## src/rtl/pipe_adder_pkg.sv

```systemverilog
// rtl/pipe_adder_pkg.sv - shared constants, slice-width helper and stage record for pipe_cla_adder
package pipe_adder_pkg;

  localparam int DEF_WIDTH  = 32;
  localparam int DEF_STAGES = 2;
  localparam int DEF_GROUP  = 4;

  function automatic int slice_width(input int width, input int stages);
    return width / stages;
  endfunction

  // Stage record at the default width; the adder declares the same layout at its own WIDTH.
  typedef struct packed {
    logic                 valid;
    logic [DEF_WIDTH-1:0] sum;
    logic [DEF_WIDTH-1:0] a;
    logic [DEF_WIDTH-1:0] b;
    logic                 carry;
    logic                 msb_cin;
  } stage_t;

endpackage

```

## src/rtl/cla_group.sv

```systemverilog
// rtl/cla_group.sv - GROUP-bit carry-lookahead adder with group propagate/generate outputs
module cla_group
  import pipe_adder_pkg::*;
#(
  parameter int GROUP = DEF_GROUP
) (
  input  logic [GROUP-1:0] a,
  input  logic [GROUP-1:0] b,
  input  logic             ci,
  output logic [GROUP-1:0] s,
  output logic             co,
  output logic             p,
  output logic             g
);

  logic [GROUP-1:0] pi;
  logic [GROUP-1:0] gi;
  logic [GROUP:0]   c;
  logic             run_g;
  logic             run_p;

  assign pi = a ^ b;
  assign gi = a & b;

  // Each carry is a flat sum of products so no carry waits on the one below it.
  always_comb begin
    c     = '0;
    c[0]  = ci;
    run_g = 1'b0;
    run_p = 1'b0;
    for (int i = 0; i < GROUP; i++) begin
      run_g = gi[i];
      run_p = pi[i];
      for (int j = i - 1; j >= 0; j--) begin
        run_g = run_g | (run_p & gi[j]);
        run_p = run_p & pi[j];
      end
      c[i+1] = run_g | (run_p & ci);
    end
  end

  // Kept apart from the carry block so group p/g never depend on ci.
  always_comb begin
    g = 1'b0;
    for (int i = 0; i < GROUP; i++) begin
      g = gi[i] | (pi[i] & g);
    end
  end

  assign p  = &pi;
  assign s  = pi ^ c[GROUP-1:0];
  assign co = c[GROUP];

endmodule

```

## src/rtl/pipe_cla_adder.sv

```systemverilog
// rtl/pipe_cla_adder.sv - pipelined carry-lookahead adder/subtractor, one WIDTH/STAGES slice per stage
module pipe_cla_adder
  import pipe_adder_pkg::*;
#(
  parameter int WIDTH  = DEF_WIDTH,
  parameter int STAGES = DEF_STAGES,
  parameter int GROUP  = DEF_GROUP
) (
  input  logic             clk,
  input  logic             reset_n,
  input  logic             i_valid,
  output logic             o_ready,
  input  logic [WIDTH-1:0] i_data1,
  input  logic [WIDTH-1:0] i_data2,
  input  logic             i_sub,
  output logic             o_valid,
  input  logic             i_ready,
  output logic [WIDTH-1:0] o_sum,
  output logic             o_co,
  output logic             o_ovf
);

  localparam int S    = slice_width(WIDTH, STAGES);
  localparam int NG   = S / GROUP;
  localparam int LAST = STAGES - 1;

  typedef struct packed {
    logic             valid;
    logic [WIDTH-1:0] sum;
    logic [WIDTH-1:0] a;
    logic [WIDTH-1:0] b;
    logic             carry;
    logic             msb_cin;
  } stage_reg_t;

  if (WIDTH % (STAGES * GROUP) != 0) begin : g_bad_cfg
    $error("pipe_cla_adder: WIDTH must be a multiple of STAGES*GROUP");
  end

  for (genvar k = 0; k < STAGES; k++) begin : g_stage
    stage_reg_t       r;
    logic             adv;
    logic             vin;
    logic [WIDTH-1:0] a_in;
    logic [WIDTH-1:0] b_in;
    logic [WIDTH-1:0] sum_in;
    logic [WIDTH-1:0] sum_next;
    logic             cin;
    logic             cout;
    logic             c_acc;
    logic             msb_cin;
    logic [S-1:0]     a_sl;
    logic [S-1:0]     b_sl;
    logic [S-1:0]     s_slice;
    logic [NG-1:0]    gp;
    logic [NG-1:0]    gg;
    logic [NG-1:0]    gci;
    logic [NG-1:0]    unused_co;

    // B is inverted once at entry; the stored b field is already B'.
    if (k == 0) begin : g_entry
      assign vin    = i_valid;
      assign a_in   = i_data1;
      assign b_in   = i_data2 ^ {WIDTH{i_sub}};
      assign cin    = i_sub;
      assign sum_in = '0;
    end else begin : g_body
      assign vin    = g_stage[k-1].r.valid;
      assign a_in   = g_stage[k-1].r.a;
      assign b_in   = g_stage[k-1].r.b;
      assign cin    = g_stage[k-1].r.carry;
      assign sum_in = g_stage[k-1].r.sum;
    end

    if (k == LAST) begin : g_tail
      logic unused_ops;
      assign adv        = !r.valid || i_ready;
      assign unused_ops = ^{r.a, r.b};
    end else begin : g_link
      logic unused_msb;
      assign adv        = !r.valid || g_stage[k+1].adv;
      assign unused_msb = r.msb_cin;
    end

    assign a_sl = a_in[k*S +: S];
    assign b_sl = b_in[k*S +: S];

    for (genvar j = 0; j < NG; j++) begin : g_grp
      cla_group #(.GROUP(GROUP)) u_grp (
        .a  (a_sl[j*GROUP +: GROUP]),
        .b  (b_sl[j*GROUP +: GROUP]),
        .ci (gci[j]),
        .s  (s_slice[j*GROUP +: GROUP]),
        .co (unused_co[j]),
        .p  (gp[j]),
        .g  (gg[j])
      );
    end

    // Second lookahead level: group carries come from group p/g, not from group co.
    always_comb begin
      c_acc = cin;
      gci   = '0;
      for (int j = 0; j < NG; j++) begin
        gci[j] = c_acc;
        c_acc  = gg[j] | (gp[j] & c_acc);
      end
      cout = c_acc;
    end

    assign msb_cin = s_slice[S-1] ^ a_sl[S-1] ^ b_sl[S-1];

    always_comb begin
      sum_next          = sum_in;
      sum_next[k*S +: S] = s_slice;
    end

    always_ff @(posedge clk or negedge reset_n) begin
      if (!reset_n) begin
        r <= '0;
      end else if (adv) begin
        r.valid <= vin;
        if (vin) begin
          r.sum     <= sum_next;
          r.a       <= a_in;
          r.b       <= b_in;
          r.carry   <= cout;
          r.msb_cin <= msb_cin;
        end
      end
    end
  end

  assign o_ready = g_stage[0].adv;
  assign o_valid = g_stage[LAST].r.valid;
  assign o_sum   = g_stage[LAST].r.sum;
  assign o_co    = g_stage[LAST].r.carry;
  assign o_ovf   = g_stage[LAST].r.msb_cin ^ g_stage[LAST].r.carry;

endmodule

```

## config.mk

```make
export PLATFORM = ihp-sg13g2
export DESIGN_NAME = pipe_cla_adder
export DESIGN_NICKNAME = d
export VERILOG_FILES = /design/src/rtl/pipe_adder_pkg.sv /design/src/rtl/cla_group.sv /design/src/rtl/pipe_cla_adder.sv
export SDC_FILE = /design/constraint.sdc
export NUM_CORES = 1
export LEC_CHECK = 0
export BUFFER_PORTS_ARGS = -buffer_cell sg13g2_buf_2
export CAP_MARGIN = 15
export CORE_MARGIN = 17
export CORE_UTILIZATION = 40
export DETAILED_ROUTE_END_ITERATION = 6
export PLACE_DENSITY = 0.62
export SLEW_MARGIN = 20
export SYNTH_ARGS = -nofsm -noshare
export SYNTH_HDL_FRONTEND = slang
export SYNTH_SLANG_ARGS = --single-unit
```

## constraint.sdc

```tcl
create_clock -name clk -period 3.6 [get_ports clk]
set_input_delay 0.72 -clock clk [delete_from_list [all_inputs] [get_ports clk]]
set_output_delay 0.72 -clock clk [all_outputs]
set_load 0.005 [all_outputs]
```

==> impl_metrics.json, run 1 <==
{
  "status": "complete, but fails checks",
  "violations": "fanout limit",
  "avgRoutedWirePerCell_um": 24.6,
  "core_area_mm2": 0.0247,
  "synthMuxAreaShare_pct": 5.69,
  "hold_viol": 0,
  "clockPowerShare_pct": 29.0,
  "yosysTopAreaCell": "dfrbpq_1",
  "diodes": 0,
  "die-area_mm2": 0.0375,
  "metal3_length_um": 7770,
  "synth_comb_area_leader": "simple AND/OR/NAND/NOR gates",
  "antenna_found_initial": 0,
  "postRouteAntennaNets": 0,
  "p_per_area_mw_per_mm2": 296,
  "finalSetupTns_ns": 0,
  "cts_setup_buffers": 0,
  "metal4WireLength_um": 378,
  "clock.fmax_mhz": 325,
  "dr.pass1.iters": 4,
  "synth-xor-area-share_pct": 12.9,
  "drv_fanout": 1,
  "grt_pass1_vias": 4585,
  "ys_seq_area_share_pct": 40.8,
  "grt_use_total_pct": 6.66,
  "leakagePower_nw": 895,
  "drv_cap": 0,
  "gr-total-overflow": 0,
  "synthToLayoutAreaGrowth_pct": 11.6,
  "cp.arrival_ns": 3.24,
  "drcViolationCount": 0,
  "cts.clk_slew.worst_paths_ns": 0.03,
  "yosysUniqueCellTypes": 31,
  "required_ns": 3.77,
  "cts.sinks": 85,
  "cp_max_fo": 8,
  "grt_max_degree": 17,
  "whs_ns": 0.279,
  "slew_headroom_pct": 87.8,
  "synth_warnings": 1,
  "p_int_mw": 2.63,
  "ys.flop_type": "dfrbpq_1",
  "synth-compound-area-share_pct": 14.2,
  "yosys.area_share.simple_pct": 16.7,
  "yosysMostFrequentCell": "dfrbpq_1",
  "fillers": 1508,
  "slowest_stage": "nand3b_1",
  "syn_inst": 663,
  "cpPeakStageDelay_ns": 0.31,
  "irDropWorstVdd_v": 0.00272,
  "worstPathCellList": "buf_2 > buf_1 > nand2b_1 > a221oi_1 > o21ai_1 > a221oi_1 > nand3b_1 > nand3b_1 > a21oi_1 > o21ai_1 > a22oi_1 > or4_2 > a22oi_1 > a21o_1 > nand3_1",
  "p_seq_share_pct": 51.4,
  "cts_buffers": 17,
  "die_y_um": 194,
  "synth.cell_area_mm2": 0.0102,
  "slew_violations": 0,
  "min_period_over_period_pct": 85.4,
  "rsz0062_at_grt": "false",
  "synth_top_area_share_pct": 40.8,
  "start_util_pct": 41.3,
  "final_nets": 809,
  "placedInstanceArea_mm2": 0.0106,
  "min_path_type": "flip-flop to flip-flop",
  "power.share.switching_pct": 22.0,
  "critPathLaunchType": "input port",
  "cp-end-kind": "flip-flop",
  "r2r_slack_ns": 1.48,
  "ctsResizeCount": 0,
  "finalCriticalPeriod_ns": 3.07,
  "synth_nets": 732,
  "wirelength_metal2_um": 10300,
  "cts_buffer_depth": 2,
  "drt-initial-drc-count": 215,
  "drive_gt1_share_pct": 16.7,
  "clock-root-buffer": "buf_8",
  "postCtsHoldBufs": 0,
  "synth_seq_cells": 85,
  "ioPinCount": 105,
  "design_area_mm2": 0.0114,
  "wl_um": 18400,
  "fin_skew_ns": 0.00469,
  "via_per_inst": 6.02,
  "synth_commonest_cells": "dfrbpq_1 (85), nand2_1 (81), o21ai_1 (68), xnor2_1 (68), buf_1 (65)",
  "rows": 41,
  "htree_levels": 4,
  "p_sw_mw": 0.743,
  "hpwl_um": 15000,
  "tap_cells": 0,
  "tritoncts": "done",
  "vias": 4508,
  "netlist_top_cells_area": "dfrbpq_1 (41%), xnor2_1 (9.7%), o21ai_1 (6.0%)",
  "grt_pass1_wl_um": 29300,
  "setup_viol": 0,
  "die_w_um": 194,
  "syn_area_per_cell_um2": 15.4,
  "pwr-share-comb_pct": 19.6,
  "crit_type": "input port to flip-flop",
  "tightest_slew_ns": 0.307,
  "io_buffer_count": 104,
  "clock_latency_ns": 0.30,
  "place.gp.congestion": 0.529
}
power by group through the flow:
stage,Sequential (mW),Combinational (mW),Clock (mW)
finish,1.74,0.662,0.979
global route,1.76,0.740,1.03
CTS,1.74,0.672,0.995
detailed placement,1.75,0.669,0
global placement,1.75,0.653,0
floorplan,1.69,0.529,0
sequential cells by signal, indices dropped and copies added, names as in the netlist:
register and flops:
o_valid 1, o_co 1, g_stage.vin 1, g_stage.cin 1, g_stage.r 1, g_stage.a_in 16
o_sum 32, g_stage.sum_in 16, g_stage.b_in 16
logic make-up after synthesis:
| group | Yosys count |
|---|---|
| buf+inv | 107 |
| mux | 32 |
| flops | 85 |
| simple gates | 205 |
| compound gates | 143 |
| xor+xnor | 91 |
stage by stage:
| stage | util [%] | std cells | worst slack, ns | power [mW] |
|---|---|---|---|---|
| 6_report | 46.1 | 749 | 0.527 | 3.38 |
| 5_1_grt | 46.1 | 749 | 0.251 | 3.54 |
| 4_1_cts | 46.1 | 749 | 0.543 | 3.41 |
| 3_5_place_dp | 42.8 | 721 | 0.233 | 2.42 |
| 3_3_place_gp | 42.8 | 721 | 0.397 | 2.40 |
| 2_1_floorplan | - | 663 | 0.921 | 2.22 |
critical path, delay by kind of cell:
family                 cells  cell delay, ns
AOI/OAI and AO/OA          8            1.45
and+or+nand+nor            5            0.88
buffers and inverters      2            0.19
routing by layer:
layer | global-route usage, % | vias to the layer above | share of wire (%)
Metal5 | 0 | - | 0
Metal3 | 10.2 | 81 | 42
Metal1 | - | 2419 | -
Metal4 | 0.0593 | 0 | 2.1
Metal2 | 17.1 | 2008 | 56
final cells by class:
class	instances	area, um^2	share of cell area [%]
multi-input combinational	471	5060	44.4
sequential	85	4160	36.6
timing repair buffer	147	1260	11.1
clock buffer	17	749	6.58
inverter	18	99.8	0.876
clock inverter	11	59.9	0.526
cells in the final DEF, fill, tap and decap left out, types with 2 or more instances in the layout:
| cell type | n |
|---|---|
| o21ai_1 | 68 |
| a22oi_1 | 11 |
| nor3_1 | 8 |
| xnor2_1 | 68 |
| buf_1 | 41 |
| mux2_1 | 32 |
| dfrbpq_1 | 85 |
| buf_2 | 106 |
| nand3_1 | 21 |
| inv_1 | 28 |
| and4_1 | 2 |
| buf_16 | 16 |
| nand2_1 | 81 |
| nor2b_1 | 7 |
| nand2b_1 | 11 |
| xor2_1 | 23 |
| nand3b_1 | 6 |
| and2_1 | 6 |
| or2_1 | 9 |
| nor4_1 | 3 |
| a221oi_1 | 11 |
| or3_1 | 3 |
| nand4_1 | 5 |
| nor2_1 | 41 |
| a21o_1 | 20 |
| a21oi_1 | 33 |
final timing paths:
kind / endpoint / depth (start not counted) / startpoint
max in group asynchronous: g_stage[1].b_in[30]$_DFFE_PN0P_ / 4 / reset_n
min: g_stage[1].sum_in[8]$_DFFE_PN0P_ / 2 / g_stage[1].sum_in[8]$_DFFE_PN0P_
max reg2reg: o_sum[31]$_DFFE_PN0P_ / 13 / g_stage[1].cin$_DFFE_PN0P_
max: g_stage[1].sum_in[15]$_DFFE_PN0P_ / 15 / i_data1[1]
min in group asynchronous: o_sum[24]$_DFFE_PN0P_ / 1 / reset_n
min reg2reg: g_stage[1].sum_in[8]$_DFFE_PN0P_ / 2 / g_stage[1].sum_in[8]$_DFFE_PN0P_
(Power assumes the default switching activity.)
==> run 2, diff against run 1 <==
- SYNTH_HIERARCHICAL: not set -> 1
==> impl_metrics.json, run 2 <==
{
  "status": "complete, but fails checks",
  "violations": "fanout limit",
  "grt_max_degree": 17,
  "cts_setup_buffers": 0,
  "clock-root-buffer": "buf_8",
  "syn_inst": 582,
  "synth.cell_area_mm2": 0.00995,
  "whs_ns": 0.314,
  "final_cell_mix": "buf_2 (105), dfrbpq_1 (85), mux2_1 (81), o21ai_1 (50), xor2_1 (49)",
  "reg2regPathDepth": 14,
  "wl_um": 18100,
  "postRouteAntennaNets": 0,
  "core_area_mm2": 0.0243,
  "ioPinCount": 105,
  "p_total_mw": 3.73,
  "syn_area_per_cell_um2": 17.1,
  "critPathLaunchType": "input port",
  "drt-initial-drc-count": 317,
  "dr.pass1.iters": 5,
  "antenna_found_initial": 0,
  "cts_buffers": 17,
  "synthToLayoutAreaGrowth_pct": 15.5,
  "place.gp.congestion": 0.529,
  "diodes": 0,
  "drcViolationCount": 0,
  "die_w_um": 192,
  "vias": 4302,
  "grt_pass1_wl_um": 28700,
  "wirelength_metal2_um": 9640,
  "final_nets": 760,
  "largest_reg_flops": 32,
  "tritoncts": "done",
  "tightest_slew_ns": 0.311,
  "die_y_um": 192,
  "clock.fmax_mhz": 372,
  "setup_ws_ns": 0.914,
  "required_ns": 3.78,
  "metal4WireLength_um": 404,
  "fillers": 1428,
  "htree_levels": 4,
  "metal3_length_um": 7980,
  "cp.arrival_ns": 2.87,
  "hold_depth": 1,
  "cp_max_fo": 7,
  "placedInstanceArea_mm2": 0.0107,
  "slew_headroom_pct": 87.6,
  "p_per_area_mw_per_mm2": 324,
  "final_core_util_pct": 47.3,
  "drv_cap": 0,
  "leakagePower_nw": 875,
  "hold_viol": 0,
  "min_period_over_period_pct": 74.6,
  "fin_skew_ns": 0.00827,
  "cp-end-kind": "flip-flop",
  "rsz0062_at_grt": "false",
  "finalSetupTns_ns": 0,
  "design_area_mm2": 0.0115,
  "mostFrequentLayoutCell": "buf_2",
  "dpl_worst_slack_ns": 0.613,
  "grt_use_total_pct": 6.72,
  "avgRoutedWirePerCell_um": 25.8,
  "cts.clk_slew.worst_paths_ns": 0.03,
  "die-area_mm2": 0.0368,
  "cts.sinks": 85,
  "crit_type": "input port to flip-flop",
  "irDropWorstVdd_v": 0.00505,
  "via_per_inst": 6.15,
  "ctsResizeCount": 0,
  "finalCriticalPeriod_ns": 2.69,
  "dp_cells": 672,
  "drv_fanout": 1,
  "finalNonFillerCells": 700,
  "drive_gt1_share_pct": 17.6,
  "synth_warnings": 11,
  "rows": 41,
  "hpwl_um": 14600,
  "tap_cells": 0,
  "setup_viol": 0,
  "min_path_type": "flip-flop to flip-flop",
  "clock_latency_ns": 0.30,
  "start_util_pct": 40.9,
  "cts_buffer_depth": 2,
  "gr-total-overflow": 0,
  "slew_violations": 0,
  "grt_pass1_vias": 4533,
  "io_buffer_count": 104,
  "postCtsHoldBufs": 0,
  "synth_nets": 651
}
run 2: cell types whose count changed in the layout (fill, tap and decap cells not counted), moves of 19 or more:
cell     previous run  this run
a21oi_1            33         2
mux2_1             32        81
nand2_1            81        35
nand4_1             5        24
xnor2_1            68        42
xor2_1             23        49
run 2: critical path, stage by stage:
cell and delay (ns):
buf_2 0.10, buf_1 0.18, buf_1 0.22, xor2_1 0.32
xor2_1 0.20, nand3_1 0.13, nor2_1 0.08, o21ai_1 0.05
a21o_1 0.14, nand2_1 0.10, o21ai_1 0.11, and2_1 0.10
a221oi_1 0.14, and4_1 0.19, mux2_1 0.09
run 2: path summary, 6_finish.rpt:
path	from	end	slack, ns
setup / recovery	i_sub	g_stage[1].sum_in[15]$_DFFE_PN0P_	0.91
min in group asynchronous	reset_n	o_sum[22]$_DFFE_PN0P_	0.67
hold reg to reg	g_stage[1].sum_in[0]$_DFFE_PN0P_	o_sum[0]$_DFFE_PN0P_	0.31
setup reg to reg	g_stage[1].b_in[23]$_DFFE_PN0P_	g_stage[1].r[0]$_DFFE_PN0P_	1.44
hold / removal	g_stage[1].sum_in[0]$_DFFE_PN0P_	o_sum[0]$_DFFE_PN0P_	0.31
max in group asynchronous	reset_n	g_stage[1].sum_in[0]$_DFFE_PN0P_	2.00
run 2: power by group:
group / internal (mW) / switching (mW) / total, mW
clock network: 0.673 / 0.302 / 0.976
logic: 0.499 / 0.393 / 0.892
registers: 1.70 / 0.160 / 1.86
run 2: layer usage:
layer | share of wire, % | GRT usage, % | up-vias
Metal3 | 44 | 10.8 | 89
Metal5 | 0.22 | 0 | -
Metal4 | 2.2 | 0 | 2
Metal1 | - | - | 2308
Metal2 | 53 | 16.7 | 1903
run 2: area by class of cell:
type	instances	area, um^2	area share, %
multi-input cells	426	5210	45.3
flip-flops and latches	85	4160	36.2
repair buffers	136	1180	10.2
clock buffers	17	749	6.52
inverters	25	136	1.18
clock inverters	11	59.9	0.521
==> run 3, diff against run 2 <==
- clock period: 3.6 -> 2.6 ns (I/O delays scaled with it)
==> impl_metrics.json, run 3 (same netlist as run 2, synthesis figures left out) <==
{
  "rr_startpoint": "g_stage[1].a_in[23]$_DFFE_PN0P_",
  "ctsResizeCount": 0,
  "dr.pass1.iters": 4,
  "mostFrequentLayoutCell": "buf_2",
  "min_path_type": "flip-flop to flip-flop",
  "start_util_pct": 40.9,
  "p_per_area_mw_per_mm2": 447,
  "required_ns": 2.78,
  "grt_max_degree": 17,
  "min_period_over_period_pct": 88.7,
  "rows": 41,
  "die_w_um": 192,
  "core_area_mm2": 0.0243,
  "grt_use_total_pct": 6.92,
  "cts_setup_buffers": 0,
  "status": "complete, but fails checks",
  "slew_headroom_pct": 88.6,
  "min_from": "g_stage[1].sum_in[8]$_DFFE_PN0P_",
  "place.gp.congestion": 0.534,
  "finalSetupTns_ns": 0,
  "reg2regPathDepth": 14,
  "drv_fanout": 1,
  "final_cell_mix": "buf_2 (108), dfrbpq_1 (85), mux2_1 (81), o21ai_1 (50), xor2_1 (49)",
  "r2r_slack_ns": 0.46,
  "r2r-end": "g_stage[1].r[0]$_DFFE_PN0P_",
  "violations": "fanout limit",
  "diodes": 0,
  "clock-root-buffer": "buf_8",
  "cts_buffer_depth": 2,
  "finalCriticalPeriod_ns": 2.31,
  "cts.clk_slew.worst_paths_ns": 0.03,
  "synthToLayoutAreaGrowth_pct": 16.3,
  "metal2_usage_pct": 17.2,
  "cpPeakStageDelay_ns": 0.19,
  "hold_viol": 0,
  "grt-busiest-layer": "Metal2",
  "rsz0062_at_grt": "false",
  "avgRoutedWirePerCell_um": 26.1,
  "postRouteAntennaNets": 0,
  "final_core_util_pct": 47.5,
  "die-area_mm2": 0.0368,
  "postCtsHoldBufs": 0,
  "gr-total-overflow": 0,
  "cp_max_fo": 8,
  "largest_reg_flops": 32,
  "critPathLaunchType": "input port",
  "tap_cells": 0,
  "cp.arrival_ns": 2.48,
  "drt-initial-drc-count": 368,
  "via_per_inst": 6.25,
  "grt_pass1_wl_um": 29400,
  "cts_buffers": 17,
  "final_nets": 769,
  "hpwl_um": 15000,
  "drcViolationCount": 0,
  "cts.sinks": 85,
  "worstHoldEndpoint": "o_sum[8]$_DFFE_PN0P_",
  "use_metal4_pct": 0.0606,
  "slew_violations": 0,
  "leakagePower_nw": 872,
  "crit_type": "input port to flip-flop",
  "grt_util_metal3_pct": 11.1,
  "cp-end-kind": "flip-flop",
  "path_common_cell": "o21ai_1",
  "regArea_mm2": 0.00416,
  "multiInputGateArea_mm2": 0.00521,
  "clock_latency_ns": 0.29,
  "antenna_found_initial": 0,
  "worstPathCellList": "buf_2 > buf_2 > xor2_1 > buf_1 > a22oi_1 > o21ai_1 > o21ai_1 > o21ai_1 > nor2_1 > a21o_1 > nand2_1 > o21ai_1 > and2_1 > a221oi_1 > and4_1 > mux2_1",
  "drv_cap": 0,
  "io_buffer_count": 104,
  "htree_levels": 4,
  "grt_pass1_vias": 4596,
  "tightest_slew_ns": 0.287,
  "setup_viol": 0,
  "fillers": 1419,
  "vias": 4434,
  "tritoncts": "done",
  "ioPinCount": 105,
  "irDropWorstVdd_v": 0.00747,
  "die_y_um": 192,
  "slowest_stage": "xor2_1",
  "drive_gt1_share_pct": 17.8,
  "hold_depth": 1,
  "clock.fmax_mhz": 433,
  "fin_skew_ns": 0.00312,
  "p_total_mw": 5.17,
  "wl_um": 18500
}
[run 3: final cells by class]
| cell class | instances | share of cell area (%) |
|---|---|---|
| Sequential cell | 85 | 36.0 |
| Clock buffer | 17 | 6.48 |
| Inverter | 25 | 1.18 |
| Timing Repair Buffer | 145 | 10.8 |
| Multi-Input combinational cell | 426 | 45.0 |
| Clock inverter | 11 | 0.518 |
[run 3: critical path, delay by kind of cell]
kind,cells,cell delay [ns]
compound gates,7,0.77
buf+inv,3,0.44
mux,1,0.09
simple gates,4,0.47
xor+xnor,1,0.19
[run 3: power breakdown]
part | internal, mW | total [mW] | switching, mW
registers | 2.35 | 2.57 | 0.223
clock network | 0.932 | 1.35 | 0.417
logic | 0.696 | 1.24 | 0.545
total | 3.98 | 5.17 | 1.19
[run 3: how the worst max path moves through the flow]
stage	start	to	slack, ns	cells after the start
finish	i_sub	g_stage[1].sum_in[15]$_DFFE_PN0P_	0.29	16
global placement	i_sub	g_stage[1].sum_in[11]$_DFFE_PN0P_	0.16	14
detailed placement	i_sub	g_stage[1].sum_in[11]$_DFFE_PN0P_	0.02	15
CTS	i_sub	g_stage[1].sum_in[11]$_DFFE_PN0P_	0.34	15
floorplan	i_sub	g_stage[1].sum_in[15]$_DFFE_PN0P_	0.07	15
global route	i_sub	g_stage[1].sum_in[15]$_DFFE_PN0P_	0.18	15
[run 3: per-stage QoR]
step                      area (um^2)  hold WS [ns]  worst slack [ns]  cells
after detailed placement        10800         0.304            0.0214    681
final                           11600         0.314             0.293    709
after CTS                       11600         0.314             0.342    709
after global routing            11600         0.327             0.178    709
after global placement          10800         0.309             0.164    681
after floorplan                  9950         0.291            0.0733    582
[run 3: metal layers]
layer | routed length [um] | vias to the layer above | part of all wire [%]
Metal1 | - | 2326 | -
Metal2 | 9720 | 1986 | 53
Metal3 | 8180 | 122 | 44
Metal4 | 603 | 0 | 3.3
Metal5 | 0 | - | 0
